## src/rtl/regfile_alu_sequencer.sv

```systemverilog
// ============================================================================
//  Module      : regfile_alu_sequencer
//  Description : Four-state command sequencer (IDLE/READ/EXEC/WRITE) that owns
//                the read and write ports of an 8x8 register file. It accepts
//                one ALU command per valid/ready handshake, reads both source
//                registers, computes the result, and writes it back. It also
//                keeps zero/carry flags for the most recent non-NOP command.
//  Revision    : 1.0 - initial release
// ============================================================================
`default_nettype none

module regfile_alu_sequencer #(
    parameter int DW = 8,
    parameter int AW = 3
) (
    input  logic          Clk,
    input  logic          rst_n,
    input  logic          cmd_valid,
    output logic          cmd_ready,
    input  logic [2:0]    cmd_op,
    input  logic [AW-1:0] cmd_rd,
    input  logic [AW-1:0] cmd_rs,
    input  logic [AW-1:0] cmd_rt,
    input  logic [DW-1:0] cmd_imm,
    output logic [AW-1:0] RX,
    output logic [AW-1:0] RY,
    input  logic [DW-1:0] busX,
    input  logic [DW-1:0] busY,
    output logic          WEN,
    output logic [AW-1:0] RW,
    output logic [DW-1:0] busW,
    output logic          done,
    output logic          flag_zero,
    output logic          flag_carry
);

    localparam logic [1:0] c_IDLE  = 2'd0;
    localparam logic [1:0] c_READ  = 2'd1;
    localparam logic [1:0] c_EXEC  = 2'd2;
    localparam logic [1:0] c_WRITE = 2'd3;

    localparam logic [2:0] c_OP_ADD  = 3'b000;
    localparam logic [2:0] c_OP_SUB  = 3'b001;
    localparam logic [2:0] c_OP_AND  = 3'b010;
    localparam logic [2:0] c_OP_OR   = 3'b011;
    localparam logic [2:0] c_OP_XOR  = 3'b100;
    localparam logic [2:0] c_OP_ADDI = 3'b101;
    localparam logic [2:0] c_OP_LI   = 3'b110;
    localparam logic [2:0] c_OP_NOP  = 3'b111;

    logic [1:0]    r_state;
    logic [2:0]    r_op;
    logic [AW-1:0] r_rd;
    logic [DW-1:0] r_imm;
    logic [DW-1:0] r_a;
    logic [DW-1:0] r_b;
    logic [DW:0]   w_result;
    logic          w_wen;

    assign cmd_ready = (r_state == c_IDLE);

    // A write is suppressed for NOP and for destination r0.
    assign w_wen = (r_op != c_OP_NOP) && (r_rd != '0);

    // ALU: the extra MSB is the carry for adds and the borrow for SUB
    // (zero-extended subtraction wraps into bit DW exactly when A < B).
    always_comb begin
        w_result = '0;
        case (r_op)
            c_OP_ADD:  w_result = {1'b0, r_a} + {1'b0, r_b};
            c_OP_SUB:  w_result = {1'b0, r_a} - {1'b0, r_b};
            c_OP_AND:  w_result = {1'b0, r_a & r_b};
            c_OP_OR:   w_result = {1'b0, r_a | r_b};
            c_OP_XOR:  w_result = {1'b0, r_a ^ r_b};
            c_OP_ADDI: w_result = {1'b0, r_a} + {1'b0, r_imm};
            c_OP_LI:   w_result = {1'b0, r_imm};
            default:   w_result = '0;
        endcase
    end

    // Sequencer FSM with all regfile-facing outputs and flags registered.
    always_ff @(posedge Clk or negedge rst_n) begin
        if (!rst_n) begin
            r_state    <= c_IDLE;
            r_op       <= c_OP_NOP;
            r_rd       <= '0;
            r_imm      <= '0;
            r_a        <= '0;
            r_b        <= '0;
            RX         <= '0;
            RY         <= '0;
            RW         <= '0;
            busW       <= '0;
            WEN        <= 1'b0;
            done       <= 1'b0;
            flag_zero  <= 1'b0;
            flag_carry <= 1'b0;
        end else begin
            case (r_state)
                c_IDLE: begin
                    if (cmd_valid) begin
                        r_op    <= cmd_op;
                        r_rd    <= cmd_rd;
                        r_imm   <= cmd_imm;
                        RX      <= cmd_rs;
                        RY      <= cmd_rt;
                        r_state <= c_READ;
                    end
                end
                c_READ: begin
                    r_a     <= busX;
                    r_b     <= busY;
                    r_state <= c_EXEC;
                end
                c_EXEC: begin
                    busW <= w_result[DW-1:0];
                    RW   <= r_rd;
                    if (r_op != c_OP_NOP) begin
                        flag_zero  <= (w_result[DW-1:0] == '0);
                        flag_carry <= w_result[DW];
                    end
                    WEN     <= w_wen;
                    done    <= 1'b1;
                    r_state <= c_WRITE;
                end
                c_WRITE: begin
                    WEN     <= 1'b0;
                    done    <= 1'b0;
                    r_state <= c_IDLE;
                end
                default: begin
                    WEN     <= 1'b0;
                    done    <= 1'b0;
                    r_state <= c_IDLE;
                end
            endcase
        end
    end

endmodule

`default_nettype wire

```

## config.mk

```make
export PLATFORM = asap7
export DESIGN_NAME = regfile_alu_sequencer
export DESIGN_NICKNAME = d
export VERILOG_FILES = /design/src/rtl/regfile_alu_sequencer.sv
export SDC_FILE = /design/constraint.sdc
export NUM_CORES = 1
export LEC_CHECK = 0
export CAP_MARGIN = 20
export CELL_PAD_IN_SITES_DETAIL_PLACEMENT = 1
export CELL_PAD_IN_SITES_GLOBAL_PLACEMENT = 1
export CORE_MARGIN = 2
export CORE_UTILIZATION = 30
export CORNER = WC
export DETAILED_ROUTE_END_ITERATION = 6
export DONT_BUFFER_PORTS = 1
export HOLD_SLACK_MARGIN = 3.0
export PLACE_DENSITY_LB_ADDON = 0.25
export SYNTH_ARGS = -nofsm -noshare
export SYNTH_HDL_FRONTEND = slang
export SYNTH_SLANG_ARGS = --single-unit
```

## constraint.sdc

```tcl
# times in ps, capacitances in fF
create_clock -name Clk -period 1568 [get_ports Clk]
set_input_delay 78.4 -clock Clk [delete_from_list [all_inputs] [get_ports Clk]]
set_output_delay 78.4 -clock Clk [all_outputs]
set_load 5 [all_outputs]
```

Word-level counts from Yosys, hierarchy flattened
Index checks and enable logic that the tools add are counted.
{ "classes": {"n_addsub": 3, "n_eq_ne": 11, "mux": 5, "n_bitwise": 3, "reduce_logical": 8} }
{ "ops": {"columns": ["cell", "n"], "rows": [
  ["one-hot mux 9 bit (7 select lines)", 1],
  ["adder 8 x 8 -> 9 bit", 2],
  ["equality test 3 bit, second input constant", 3],
  ["subtractor 8 x 8 -> 9 bit", 1],
  ["bitwise AND 8 bit", 1],
  ["logical NOT 8 bit", 1],
  ["OR 8 bit", 1],
  ["one-hot mux 2 bit (4 select lines)", 1],
  ["bitwise XOR 8 bit", 1],
  ["equality test 3 x 2 -> 1 bit, second input constant", 2],
  ["equality test 2 bit, second input constant", 2],
  ["one-hot mux 1 bit (2 select lines)", 2],
  ["AND reduction 2 bit", 2],
  ["equality test 3 x 1 -> 1 bit, second input constant", 1],
  ["logical NOT 3 bit", 1],
  ["inequality test 3 bit, second input constant", 1],
  ["nonzero test 3 bit", 1],
  ["equality test 2 x 1 -> 1 bit, second input constant", 1],
  ["logical NOT 2 bit", 1],
  ["2-to-1 mux 2 bit", 1],
  ["inequality test 2 bit, second input constant", 1],
  ["nonzero test 2 bit", 1],
  ["logical AND 1 bit", 1]
]} }
{ "totals": {"reg_bits": 53, "in_bits": 39, "output_inout_bits": 22, "elab_cells": 44} }

Longest topological paths before layout
Gate-level depths: netlist of the first run.
{ "depth": {"word_depth": 3, "mapped_depth": 16} }

Worst setup path before layout of the first run
Ideal clock, no wire load.
{ "synth_timing": {"path_type": "reg2reg", "startpoint": "register r_op[1]", "endpoint": "register flag_zero", "arrival_ps": 668.9, "required_ps": 1535.0, "setup_slack_ps": 866.1, "path_stages_with_launch": 15, "synth_period_minus_slack_ps": 701.9, "cell_sequence": "DFFASRHQNx1 BUFx3 NAND2x1 AOI21x1 OR2x2 FAx1 XNOR2x2 XNOR2x2 AO222x2 INVx1 AND5x1 NAND2x1 NOR3x1 AO32x1 BUFx3"} }
{ "synth_via": {"elab_chain_cells": 3, "elab_cells_between_ends": 11, "classes_between": "eq/ne: 7; mux: 1; reduce/logical: 3"} }
{ "synth_rtl": {"columns": ["item", "line", "text"], "rows": [
  ["start, declared", "52", "logic [2:0] r_op;"],
  ["start signal, assigned", "85", "r_op <= c_OP_NOP;"],
  ["start signal, assigned", "102", "r_op <= cmd_op;"],
  ["equality test 3 bit (tied with other cells)", "69", "case (r_op)"],
  ["one-hot mux 9 bit (7 select lines)", "69", null],
  ["logical NOT 8 bit", "119", "flag_zero <= (w_result[DW-1:0] == '0);"],
  ["end signal, assigned", "119", null],
  ["end, declared", "33", "output logic flag_zero,"]
]} }
Several ways; a longest one is shown, not always the timed one.
A chain may end at the register's enable or synchronous reset.

Final worst setup path of the first run
{ "layout_timing": {"startpoint": "register r_op[0]", "endpoint": "register flag_zero"} }
The elaborated chain is that of the path after synthesis.

==> key figures, run 1 <==
Run status
  – Outcome: finished, final reports clean

Synth
  – Yosys top cell area share: 38.1%
  – Post-Syn Area: 52.7 um2
  – Syn Inst Count: 385
  – Post-synthesis sequential area ratio: 38.1%
  – Syn_area_per_cell: 0.137 um2
  – Register bit total from synthesis: 53
  – Ys Warns: 1
  – Dominant cells by area after synthesis: DFFASRHQNx1 (38%), AO21x1 (9.1%), NOR2x1 (7.1%), NAND2x1 (4.1%), OA21x2 (3.1%)
  – Synth cell types: 43
  – Largest area contributor in the netlist: DFFASRHQNx1

Global route
  – First-pass GRT wire length: 1920 um
  – Tot GR Track Use: 4.98%
  – Vias in the first global route: 3522
  – Largest net degree at the start of global routing: 54
  – Congestion Overflow GR: 0

Timing
  – Unrepaired setup endpoints after global routing: no
  – Slew headroom: 22.9%
  – Worst-margin pin slew: 247 ps
  – Final Critical Period: 823 ps
  – Max Slew Vio Count: 0
  – Count of final hold-check violations: 0
  – Final period util: ~52%
  – Setup Skew: roughly 6.1 ps
  – Fmax achieved: 1.22 GHz
  – Final setup TNS: 0 ps
  – Final setup viols: 0

Cells and area
  – Fraction of layout cells with a size suffix above 1: between 20 and 30%
  – Most common cell after layout, fill and taps aside: AO21x1
  – Commonest non-fill, non-tap cells in the layout: AO21x1 (55), DFFASRHQNx1 (53), TIEHIx1 (53)
  – NumNets Final: just under 500
  – Final core occ: 34.6%
  – # diodes: 0
  – FILL cells: 999
  – Final cell count without fillers: 554
  – Area delta synth->final: 11.9%

Floorplanning
  – DIE HEIGHT: 17.3 um
  – Core Area: about 170 um2
  – IO Pins: 61
  – Die width: 17.3 um
  – Die area: 298 um2
  – Initial Utilization: between 30% and 40%
  – Num rows: 48

Route
  – DRT antenna net count: 0
  – Vias/cell: roughly 6.6
  – Post-route DRC violation count: 0
  – WL M2: 510 um
  – WL M4: 83 um
  – Via Count: 3650
  – Wirelength, routed: 1220 um
  – TritonRoute pass-1 iters: 4
  – M3 Wirelength: 567 um
  – DRT iter0 DRCs: 77
  – Avg WL per Cell: 2.20 um

Clocking
  – Clock transition at path regs: 46 ps
  – CTS Sinks: 53
  – TritonCTS clock tree: built
  – Clock latency on the worst-skew pair: between 80 and 90 ps
  – Clock root buffer: BUFx4
  – Post-CTS Setup Bufs: 0
  – CTS Hold Bufs: 39
  – Longest Clk Path Bufs: 2
  – H-tree depth: 2
  – CTS Buf Count: 5

Placement
  – Inst Count DP: 507
  – GP Congestion: 0.552
  – PortBufs: 0
  – Hpwl dp: 930 um

Power and ir drop
  – Pwr dens: around 4600 mW/mm2
  – Peak supply drop: 0.828 mV
  – Leakage Power: 488 nW

Critical path
  – Critical path endpoint category: flip-flop
  – Critical Path Source Type: flip-flop
  – Critical path peak fanout: 20
  – Worst path bufs/invs: 3
  – Max incr delay on CP: 87 ps
  – Worst endpoint required time: between 1500 and 2000 ps
  – CP Cell Sequence: BUFx2 > INVx1 > NAND2x1 > AOI21x1 > OR2x2 > FAx1 > XNOR2x2 > XNOR2x2 > AO222x2 > INVx1 > AND5x1 > NAND2x1 > NOR3x1 > AO32x1
  – Top Family by Delay on Critical Path: simple AND/OR/NAND/NOR gates
  – Arrival @ worst endpoint: around 900 ps
  – Worst Path Class, Setup: flip-flop to flip-flop
  – Slowest-stage cell, CP: DFFASRHQNx1

Flow run
  – Max Cap Viol: 0

Hold path
  – Min-delay worst type: input port to flip-flop
[layer usage]
metal,GRT usage (%),vias up,share of wire (%)
M1,-,1397,-
M2,11.2,2072,42
M3,9.45,140,47
M4,1.84,41,6.8
M5,1.86,0,4.7
M6,0,0,0
M7,0,-,0
[cells in the mapped netlist (all sizes together)]
cell type  number
OA222           1
OR4             3
AOI211          3
AND4            6
OA21           16
OA22            6
DFFASRHQN      53
AND2           11
XNOR2          11
OR2             6
OR5             1
TIEHI           1
AOI22           4
OA211           1
OA31            1
AND5            2
OR3            12
NOR2           43
INV            36
AND3           12
AO32            3
OAI21           3
AO222           1
AO211           1
AO21           56
BUF            30
OAI22           6
NAND2          25
FA              1
NOR3            3
AO221           5
NAND3           1
XOR2            5
AOI21           4
MAJ            11
AO22            1
[through the flow]
step	hold WS, ps	cell area (um2)	power [mW]	setup slack, ps
after floorplan	35.6	55.0	0.242	866
after global placement	54.5	55.3	0.253	770
after detailed placement	54.4	55.3	0.254	754
after CTS	8.00	59.0	0.272	747
after global routing	4.03	59.0	0.283	708
final	12.9	59.0	0.270	745
[cells by family (layout without fill, tap and decap cells)]
group	Yosys count	after routing	share of synthesized area, %
xor+xnor	16	16	4.92
other cells	1	53	0.0830
compound gates	112	112	23.4
fa+ha+maj	12	12	3.13
flops	53	53	38.1
buf+inv	66	87	8.27
simple gates	125	125	22.1
[final timing paths]
kind / cells after the start / start / slack, ps / endpoint
worst max-delay path: 14 / r_op[0] / 745 / flag_zero
worst min-delay path: 2 / cmd_rd[2] / 13 / r_rd[2]
worst max register to register: 14 / r_op[0] / 745 / flag_zero
worst min register to register: 1 / WEN / 83 / WEN
max in group asynchronous: 2 / rst_n / 1471 / r_op[1]
min in group asynchronous: 2 / rst_n / 18 / busW[3]
[state kept, by name, indices dropped and copies added (netlist names)]
name and cells:
busW 8, r_a 8, r_b 8, r_imm 8, RW 3, RX 3, RY 3, r_op 3
r_rd 3, r_state 2, WEN 1, done 1, flag_carry 1, flag_zero 1
[report_power, final]
group	total [mW]	switching, mW	leakage [nW]	internal (mW)
registers	0.0763	0.0218	125	0.0544
clock network	0.0160	0.0105	12.0	0.00555
logic	0.177	0.0915	350	0.0853
[area by class of cell]
type                    instances  area [um2]  area share, %
tie cells                      53        2.32           3.93
flip-flops and latches         53        20.1           34.0
clock inverters                 2       0.175          0.296
multi-input cells             265        28.2           47.8
repair buffers                 43        3.24           5.48
inverters                      36        1.59           2.69
clock buffers                   6       0.583          0.988
well taps                      96        2.80           4.74
Note: power is estimated with default switching activity, not from simulation.
==> run 2, diff against run 1 <==
==> constraint.sdc (replaced) <==
# times in ps, capacitances in fF
create_clock -name Clk -period 825 [get_ports Clk]
set_input_delay 41.25 -clock Clk [delete_from_list [all_inputs] [get_ports Clk]]
set_output_delay 41.25 -clock Clk [all_outputs]
set_load 5 [all_outputs]
==> run 2 against run 1 <==
First-iteration DRC count decreased by 6.5%. Register-to-register slack lost 630 ps. Clock skew rose by 1.5 ps. Core utilization up 3.5 points. Sequential share of layout area down 3.1 points. Combinational power increased by 110%. Final cell count grew 14%. Die area stayed put. Critical endpoint unchanged.
==> key figures, run 2 (synthesis gave the netlist of run 1 again) <==
Global route
  – M4 Resource Use GR: 2.09% (+0.25 points)
  – M2 Use GR: 11.6% (+0.44 points)
  – GR peak layer: M2
  – Largest net degree at the start of global routing: 52 (-3.7%)
  – Vias in the first global route: 3879 (+10%)
  – Tot GR Track Use: 5.36% (+0.38 points)
  – GRT M3 Usage: 10.6% (+1.1 points)
  – First-pass GRT wire length: 2070 um (+7.7%)
  – Congestion Overflow GR: 0 (unchanged)

Floorplanning
  – Core Area: 171 um2 (unchanged)
  – IO Pins: 61 (unchanged)
  – Die area: 298 um2 (unchanged)
  – DIE HEIGHT: 17.3 um (unchanged)
  – Initial Utilization: 30.9% (unchanged)
  – Die width: 17.3 um (unchanged)
  – Num rows: 48 (unchanged)

Route
  – DRT antenna net count: 0 (unchanged)
  – Via Count: 4032 (+10%)
  – Avg WL per Cell: 2.07 um (-5.8%)
  – Wirelength, routed: 1310 um (+7.8%)
  – TritonRoute pass-1 iters: 3 (-1)
  – DRT iter0 DRCs: 72 (-6.5%)
  – Post-route DRC violation count: 0 (unchanged)
  – Vias/cell: 6.36 (-3.5%)

Timing
  – Final period util: 86.0% (+34 points)
  – Worst-margin pin slew: 245 ps (-1.88 ps)
  – Final setup TNS: 0 ps (unchanged)
  – Count of final hold-check violations: 0 (unchanged)
  – Final Critical Period: 710 ps (-113 ps)
  – Final Hold Slack: 7.74 ps (-5.13 ps)
  – Max Slew Vio Count: 0 (unchanged)
  – Setup Skew: 7.62 ps (+1.53 ps)
  – Fmax achieved: 1.41 GHz (+16%)
  – Final setup viols: 0 (unchanged)
  – Slew headroom: 23.5% (+0.59 points)
  – Setup WS post-layout: 115 ps (-630 ps)
  – Unrepaired setup endpoints after global routing: no

Critical path
  – Critical Path Source Type: flip-flop
  – Arrival @ worst endpoint: 771 ps (-113 ps)
  – Worst endpoint required time: 887 ps (-742 ps)
  – Critical path endpoint category: flip-flop
  – Slowest-stage cell, CP: DFFASRHQNx1
  – Max incr delay on CP: 101 ps (+14 ps)
  – Critical path peak fanout: 9 (-55%)
  – CP Cell Sequence: INVx1 > NAND2x1 > AOI21x1 > OR2x2 > FAx1 > XNOR2x2 > XNOR2x2 > AO222x2 > INVx1 > AND5x1 > NAND2x1 > NOR3x1 > AO32x1
  – Worst Path Class, Setup: flip-flop to flip-flop

Run status
  – Outcome: finished, final reports clean

Clocking
  – H-tree depth: 2 (unchanged)
  – Clock latency on the worst-skew pair: 90 ps (+2 ps)
  – CTS Sinks: 53 (unchanged)
  – Longest Clk Path Bufs: 2 (unchanged)
  – TritonCTS clock tree: built
  – Clock transition at path regs: 45 ps (about the same)
  – CTS Buf Count: 5 (unchanged)
  – Clock root buffer: BUFx4

Placement
  – Dpl ws: 119 ps (-635 ps)
  – Hpwl dp: 939 um (+0.99%)
  – Inst Count DP: 510 (+0.59%)
  – PortBufs: 0 (unchanged)
  – Placed instance area: 55.5 um2 (+0.42%)
  – GP Congestion: 0.562 (+1.8%)

Hold path
  – Min-delay worst type: input port to flip-flop

Cells and area
  – Fraction of layout cells with a size suffix above 1: 37.9% (+11 points)
  – # diodes: 0 (unchanged)
  – Commonest non-fill, non-tap cells in the layout: BUFx2 (121), AO21x1 (55), DFFASRHQNx1 (53), TIEHIx1 (53), NOR2x1 (43)
  – Final core occ: 38.0% (+3.5 points)
  – Post-route cell area: 65.0 um2 (+10%)
  – Area delta synth->final: 23.2%
  – Most common cell after layout, fill and taps aside: BUFx2
  – NumNets Final: 577 (+16%)
  – FILL cells: 1082 (+8.3%)
  – Final cell count without fillers: 634 (+14%)

Power and ir drop
  – Overall Power: 0.543 mW (+100%)
  – Leakage Power: 572 nW (+17%)
  – Peak supply drop: 1.94 mV (+130%)
  – Pwr dens: 8360 mW/mm2 (+83%)

Flow run
  – Max Cap Viol: 0 (unchanged)
-- run 2: changes by cell type in the layout (fill, tap and decap cells not counted) --
cell / delta
BUFx2: +78
INVx4: -2
BUFx3: +1
BUFx8: +1
INVx3: +1
INVx5: +1
-- run 2: cell type report --
type | count | area (um2) | share of cell area, %
Tap cell | 96 | 2.80 | 4.31
Timing Repair Buffer | 123 | 9.19 | 14.1
Sequential cell | 53 | 20.1 | 30.9
Multi-Input combinational cell | 265 | 28.2 | 43.4
Tie cell | 53 | 2.32 | 3.57
Clock inverter | 2 | 0.175 | 0.269
Clock buffer | 6 | 0.583 | 0.898
Inverter | 36 | 1.59 | 2.45
-- run 2: repair_timing --
action,CTS,global route
hold endpoints to repair,90,12
hold buffers,104,12
setup buffers,0,0
-- run 2: worst paths after layout --
path | from | endpoint | slack [ps] | depth (start not counted)
setup / recovery | r_op[0] | flag_zero | 115 | 13
hold / removal | cmd_op[0] | r_op[0] | 8 | 3
setup reg to reg | r_op[0] | flag_zero | 115 | 13
hold reg to reg | WEN | WEN | 81 | 1
max in group asynchronous | rst_n | r_op[2] | 692 | 5
min in group asynchronous | rst_n | r_op[0] | 34 | 5
-- run 2: report_power, final --
group | total (mW) | internal (mW) | switching (mW) | leakage (nW)
registers | 0.145 | 0.103 | 0.0417 | 125
clock network | 0.0309 | 0.0106 | 0.0202 | 12.0
logic | 0.367 | 0.185 | 0.182 | 435
-- run 2: critical path, delay by kind of cell, from the launching register on --
| kind | cells | cell delay [ps] |
|---|---|---|
| buffers and inverters | 2 | 55 |
| AO/OA/AOI/OAI | 3 | 143 |
| flip-flops | 1 | 101 |
| XOR/XNOR | 2 | 109 |
| AND/OR/NAND/NOR | 5 | 221 |
| adder cells (fa/ha/maj) | 1 | 53 |
-- run 2: layer usage --
layer	share of wire [%]	routed length [um]
M2	40	526
M3	47	624
M4	7.9	104
M5	4.5	59
M6	0	0
M7	0	0
==> run 3, diff against run 2 <==
--- a/config.mk
+++ b/config.mk
@@ -5,11 +5,12 @@
 export SDC_FILE = /design/constraint.sdc
 export NUM_CORES = 1
 export LEC_CHECK = 0
+export ABC_AREA = 1
 export CAP_MARGIN = 20
 export CELL_PAD_IN_SITES_DETAIL_PLACEMENT = 1
 export CELL_PAD_IN_SITES_GLOBAL_PLACEMENT = 1
 export CORE_MARGIN = 2
-export CORE_UTILIZATION = 30
+export CORE_UTILIZATION = 45
 export CORNER = WC
 export DETAILED_ROUTE_END_ITERATION = 6
 export DONT_BUFFER_PORTS = 1
==> constraint.sdc (replaced) <==
# times in ps, capacitances in fF
create_clock -name Clk -period 825 [get_ports Clk]
set_input_delay 41.25 -clock Clk [delete_from_list [all_inputs] [get_ports Clk]]
set_output_delay 41.25 -clock Clk [all_outputs]
set_load 0.5 [all_outputs]
==> run 3 against run 2 <==
Synthesized cell count grew 15%. Flip-flop and latch count unchanged. Fmax grew 4.5%. Worst setup slack improved by 31 ps. Cell area increased by 3.5%. Sequential share of layout area decreased by 1.0 points. Largest power group unchanged. Clock power increased by 14%. Core utilization up 18 points. Global-route usage grew 2.1 points. Synthesized area up 6.2%. Via count grew 7.9%. Highest routed layer unchanged. Clock skew fell by 0.53 ps. Critical endpoint unchanged.
==> key figures, run 3 <==
Run status
  – Outcome: finished, final reports clean

Floorplanning
  – IO Pins: 61 (unchanged)
  – Num rows: 40 (-17%)
  – DIE HEIGHT: 15.2 um (-12%)
  – Core Area: 120 um2 (-30%)
  – Die area: 230 um2 (-23%)
  – Die width: 15.2 um (-12%)
  – Initial Utilization: 46.8% (+16 points)

Power and ir drop
  – Pwr dens: 7660 mW/mm2 (-8.4%)
  – Leakage Power: 620 nW (+8.4%)
  – Peak supply drop: 3.53 mV (+82%)

Route
  – Wirelength, routed: 1400 um (+6.7%)
  – Via Count: 4350 (+7.9%)
  – DRT antenna net count: 0 (unchanged)
  – DRT iter0 DRCs: 99 (+38%)
  – Post-route DRC violation count: 0 (unchanged)
  – TritonRoute pass-1 iters: 4 (+1)
  – Avg WL per Cell: 2.11 um (+1.9%)
  – Vias/cell: 6.55 (+3.0%)

Hold path
  – Min-delay worst type: input port to async pin

Global route
  – First-pass GRT wire length: 2190 um (+5.9%)
  – Vias in the first global route: 4152 (+7.0%)
  – Tot GR Track Use: 7.43% (+2.1 points)
  – Congestion Overflow GR: 0 (unchanged)
  – Largest net degree at the start of global routing: 54 (+3.8%)

Synth
  – Synth Flop Type: DFFASRHQNx1
  – Ys Warns: 1 (unchanged)
  – Most frequent cell after synthesis: INVx1
  – Dominant cells by area after synthesis: DFFASRHQNx1 (36%), NOR2x1 (8.8%), AO21x1 (8.4%), AOI21x1 (6.7%), OAI21x1 (6.0%)
  – Register bit total from synthesis: 53 (unchanged)
  – Post-Syn Area: 56.0 um2 (+6.2%)
  – Syn Inst Count: 442 (+15%)
  – Synth cell types: 40 (-7.0%)
  – Post-synthesis sequential area ratio: 35.9% (-2.2 points)
  – Syn_area_per_cell: 0.127 um2 (-7.5%)
  – Largest area contributor in the netlist: DFFASRHQNx1
  – Synth top cells by count: INVx1 (71), NOR2x1 (56), AO21x1 (54), DFFASRHQNx1 (53), NAND2x1 (36)
  – Post-synthesis async set-or-reset flop share: 100% (unchanged)
  – Yosys top cell area share: 35.9% (-2.2 points)

Timing
  – Setup Skew: 7.09 ps (-0.535 ps)
  – Slew headroom: 13.1% (-10 points)
  – Worst-margin pin slew: 278 ps (+33.1 ps)
  – Fmax achieved: 1.47 GHz (+4.5%)
  – Unrepaired setup endpoints after global routing: no
  – Count of final hold-check violations: 0 (unchanged)
  – Final setup viols: 0 (unchanged)
  – Max Slew Vio Count: 0 (unchanged)
  – Final setup TNS: 0 ps (unchanged)
  – Final Critical Period: 679 ps (-30.5 ps)
  – Final period util: 82.3% (-3.7 points)

Critical path
  – Reg2Reg Setup Slack: 146 ps (+31 ps)
  – Critical path peak fanout: 10 (+1)
  – Worst Setup EP: flag_zero
  – R2R cell count: 15 (+2)
  – Arrival @ worst endpoint: 766 ps (-6 ps)
  – Worst endpoint required time: 912 ps (+25 ps)
  – Worst Path Class, Setup: flip-flop to flip-flop
  – R2r startpoint: r_op[0]
  – Worst R2R End: flag_zero
  – Critical Path Source Type: flip-flop
  – Critical path endpoint category: flip-flop
  – Crit path from: r_op[0]

Flow run
  – Max Cap Viol: 0 (unchanged)

Clocking
  – Longest Clk Path Bufs: 2 (unchanged)
  – H-tree depth: 2 (unchanged)
  – Clock root buffer: BUFx4
  – TritonCTS clock tree: built
  – CTS Buf Count: 5 (unchanged)
  – CTS Sinks: 53 (unchanged)
  – Clock latency on the worst-skew pair: 88 ps (-2 ps)
  – Clock transition at path regs: 50 ps (+5 ps)

Placement
  – PortBufs: 0 (unchanged)
  – GP Congestion: 0.594 (+5.8%)
  – Hpwl dp: 1010 um (+7.9%)
  – Placed instance area: 59.0 um2 (+6.3%)

Cells and area
  – Post-route cell area: 67.2 um2 (+3.5%)
  – Commonest non-fill, non-tap cells in the layout: BUFx2 (98), INVx1 (71), NOR2x1 (56)
  – NumNets Final: 623 (+8.0%)
  – # diodes: 0 (unchanged)
  – Fraction of layout cells with a size suffix above 1: 26.5% (-11 points)
  – Area delta synth->final: 20.1%
  – Most common cell after layout, fill and taps aside: BUFx2
==> run 3: per-stage QoR <==
step / hold WS [ps] / cells / utilization [%] / setup WS (ps) / power, mW
global route: 5.52 / 664 / 56.2 / 108 / 0.539
finish: 8.03 / 664 / 56.2 / 146 / 0.515
CTS: 6.27 / 664 / 56.2 / 150 / 0.514
global placement: 13.9 / 559 / 49.4 / 169 / 0.450
detailed placement: 15.2 / 559 / 49.4 / 154 / 0.456
floorplan: -1.59 / 494 / - / 257 / 0.425
==> run 3: area by class of cell <==
class	instances	area [um2]
Tie cell	53	2.32
Timing Repair Buffer	101	7.61
Multi-Input combinational cell	292	30.4
Inverter	77	3.56
Clock buffer	6	0.714
Fill cell	933	52.3
Sequential cell	53	20.1
Clock inverter	2	0.204
Tap cell	80	2.33
==> run 3: worst min path at each step <==
stage	to	slack [ps]	cells past startpoint
5_1_grt	r_state[0]	6	3
6_report	r_a[6]	8	3
3_5_place_dp	r_op[2]	15	0
4_1_cts	r_state[0]	6	3
2_1_floorplan	r_op[0]	-2	0
3_3_place_gp	r_op[2]	14	0
==> run 3: repair_timing <==
item | 4_1_cts | 5_1_grt
hold endpoints to repair | 90 | 0
setup endpoints to repair | 0 | 0
setup buffers | 0 | 0
hold buffers | 97 | 0
==> run 3: layer usage <==
metal | global-route usage [%] | vias to the layer above | wire, um
M1 | - | 1644 | -
M2 | 15.2 | 2431 | 496
M3 | 16.3 | 230 | 721
M4 | 2.32 | 45 | 122
M5 | 2.10 | 0 | 61
M6 | 0 | 0 | 0
M7 | 0 | - | 0
==> run 3: cell families (layout without fill, tap and decap cells) <==
family                   count (synthesis)  after routing  share of synthesized area, %
buffers and inverters                   96            186                          9.72
XOR/XNOR                                 7              7                          2.03
AND/OR/NAND/NOR                        144            144                          25.2
AO/OA/AOI/OAI                          138            138                          26.2
other                                    1             53                        0.0781
flip-flops                              53             53                          35.9
adder cells (fa/ha/maj)                  3              3                         0.834
==> run 3: worst max-delay path, stage by stage (launching register included) <==
cell and delay, ps:
DFFASRHQNx1 175, INVx5 42, NAND3x2 53, INVx4 32
NAND2x1 36, INVx2 21, NOR2x2 25, FAx1 81
AO21x1 45, NOR3x1 23, NAND2x1 29, NOR2x1 23
NAND2x1 25, NOR2x1 22, NAND3x1 25, OAI21x1 18
==> run 3: power by group <==
group	internal, mW	switching (mW)	total (mW)
Sequential	0.100	0.0377	0.138
Combinational	0.144	0.197	0.342
Clock	0.0139	0.0212	0.0351
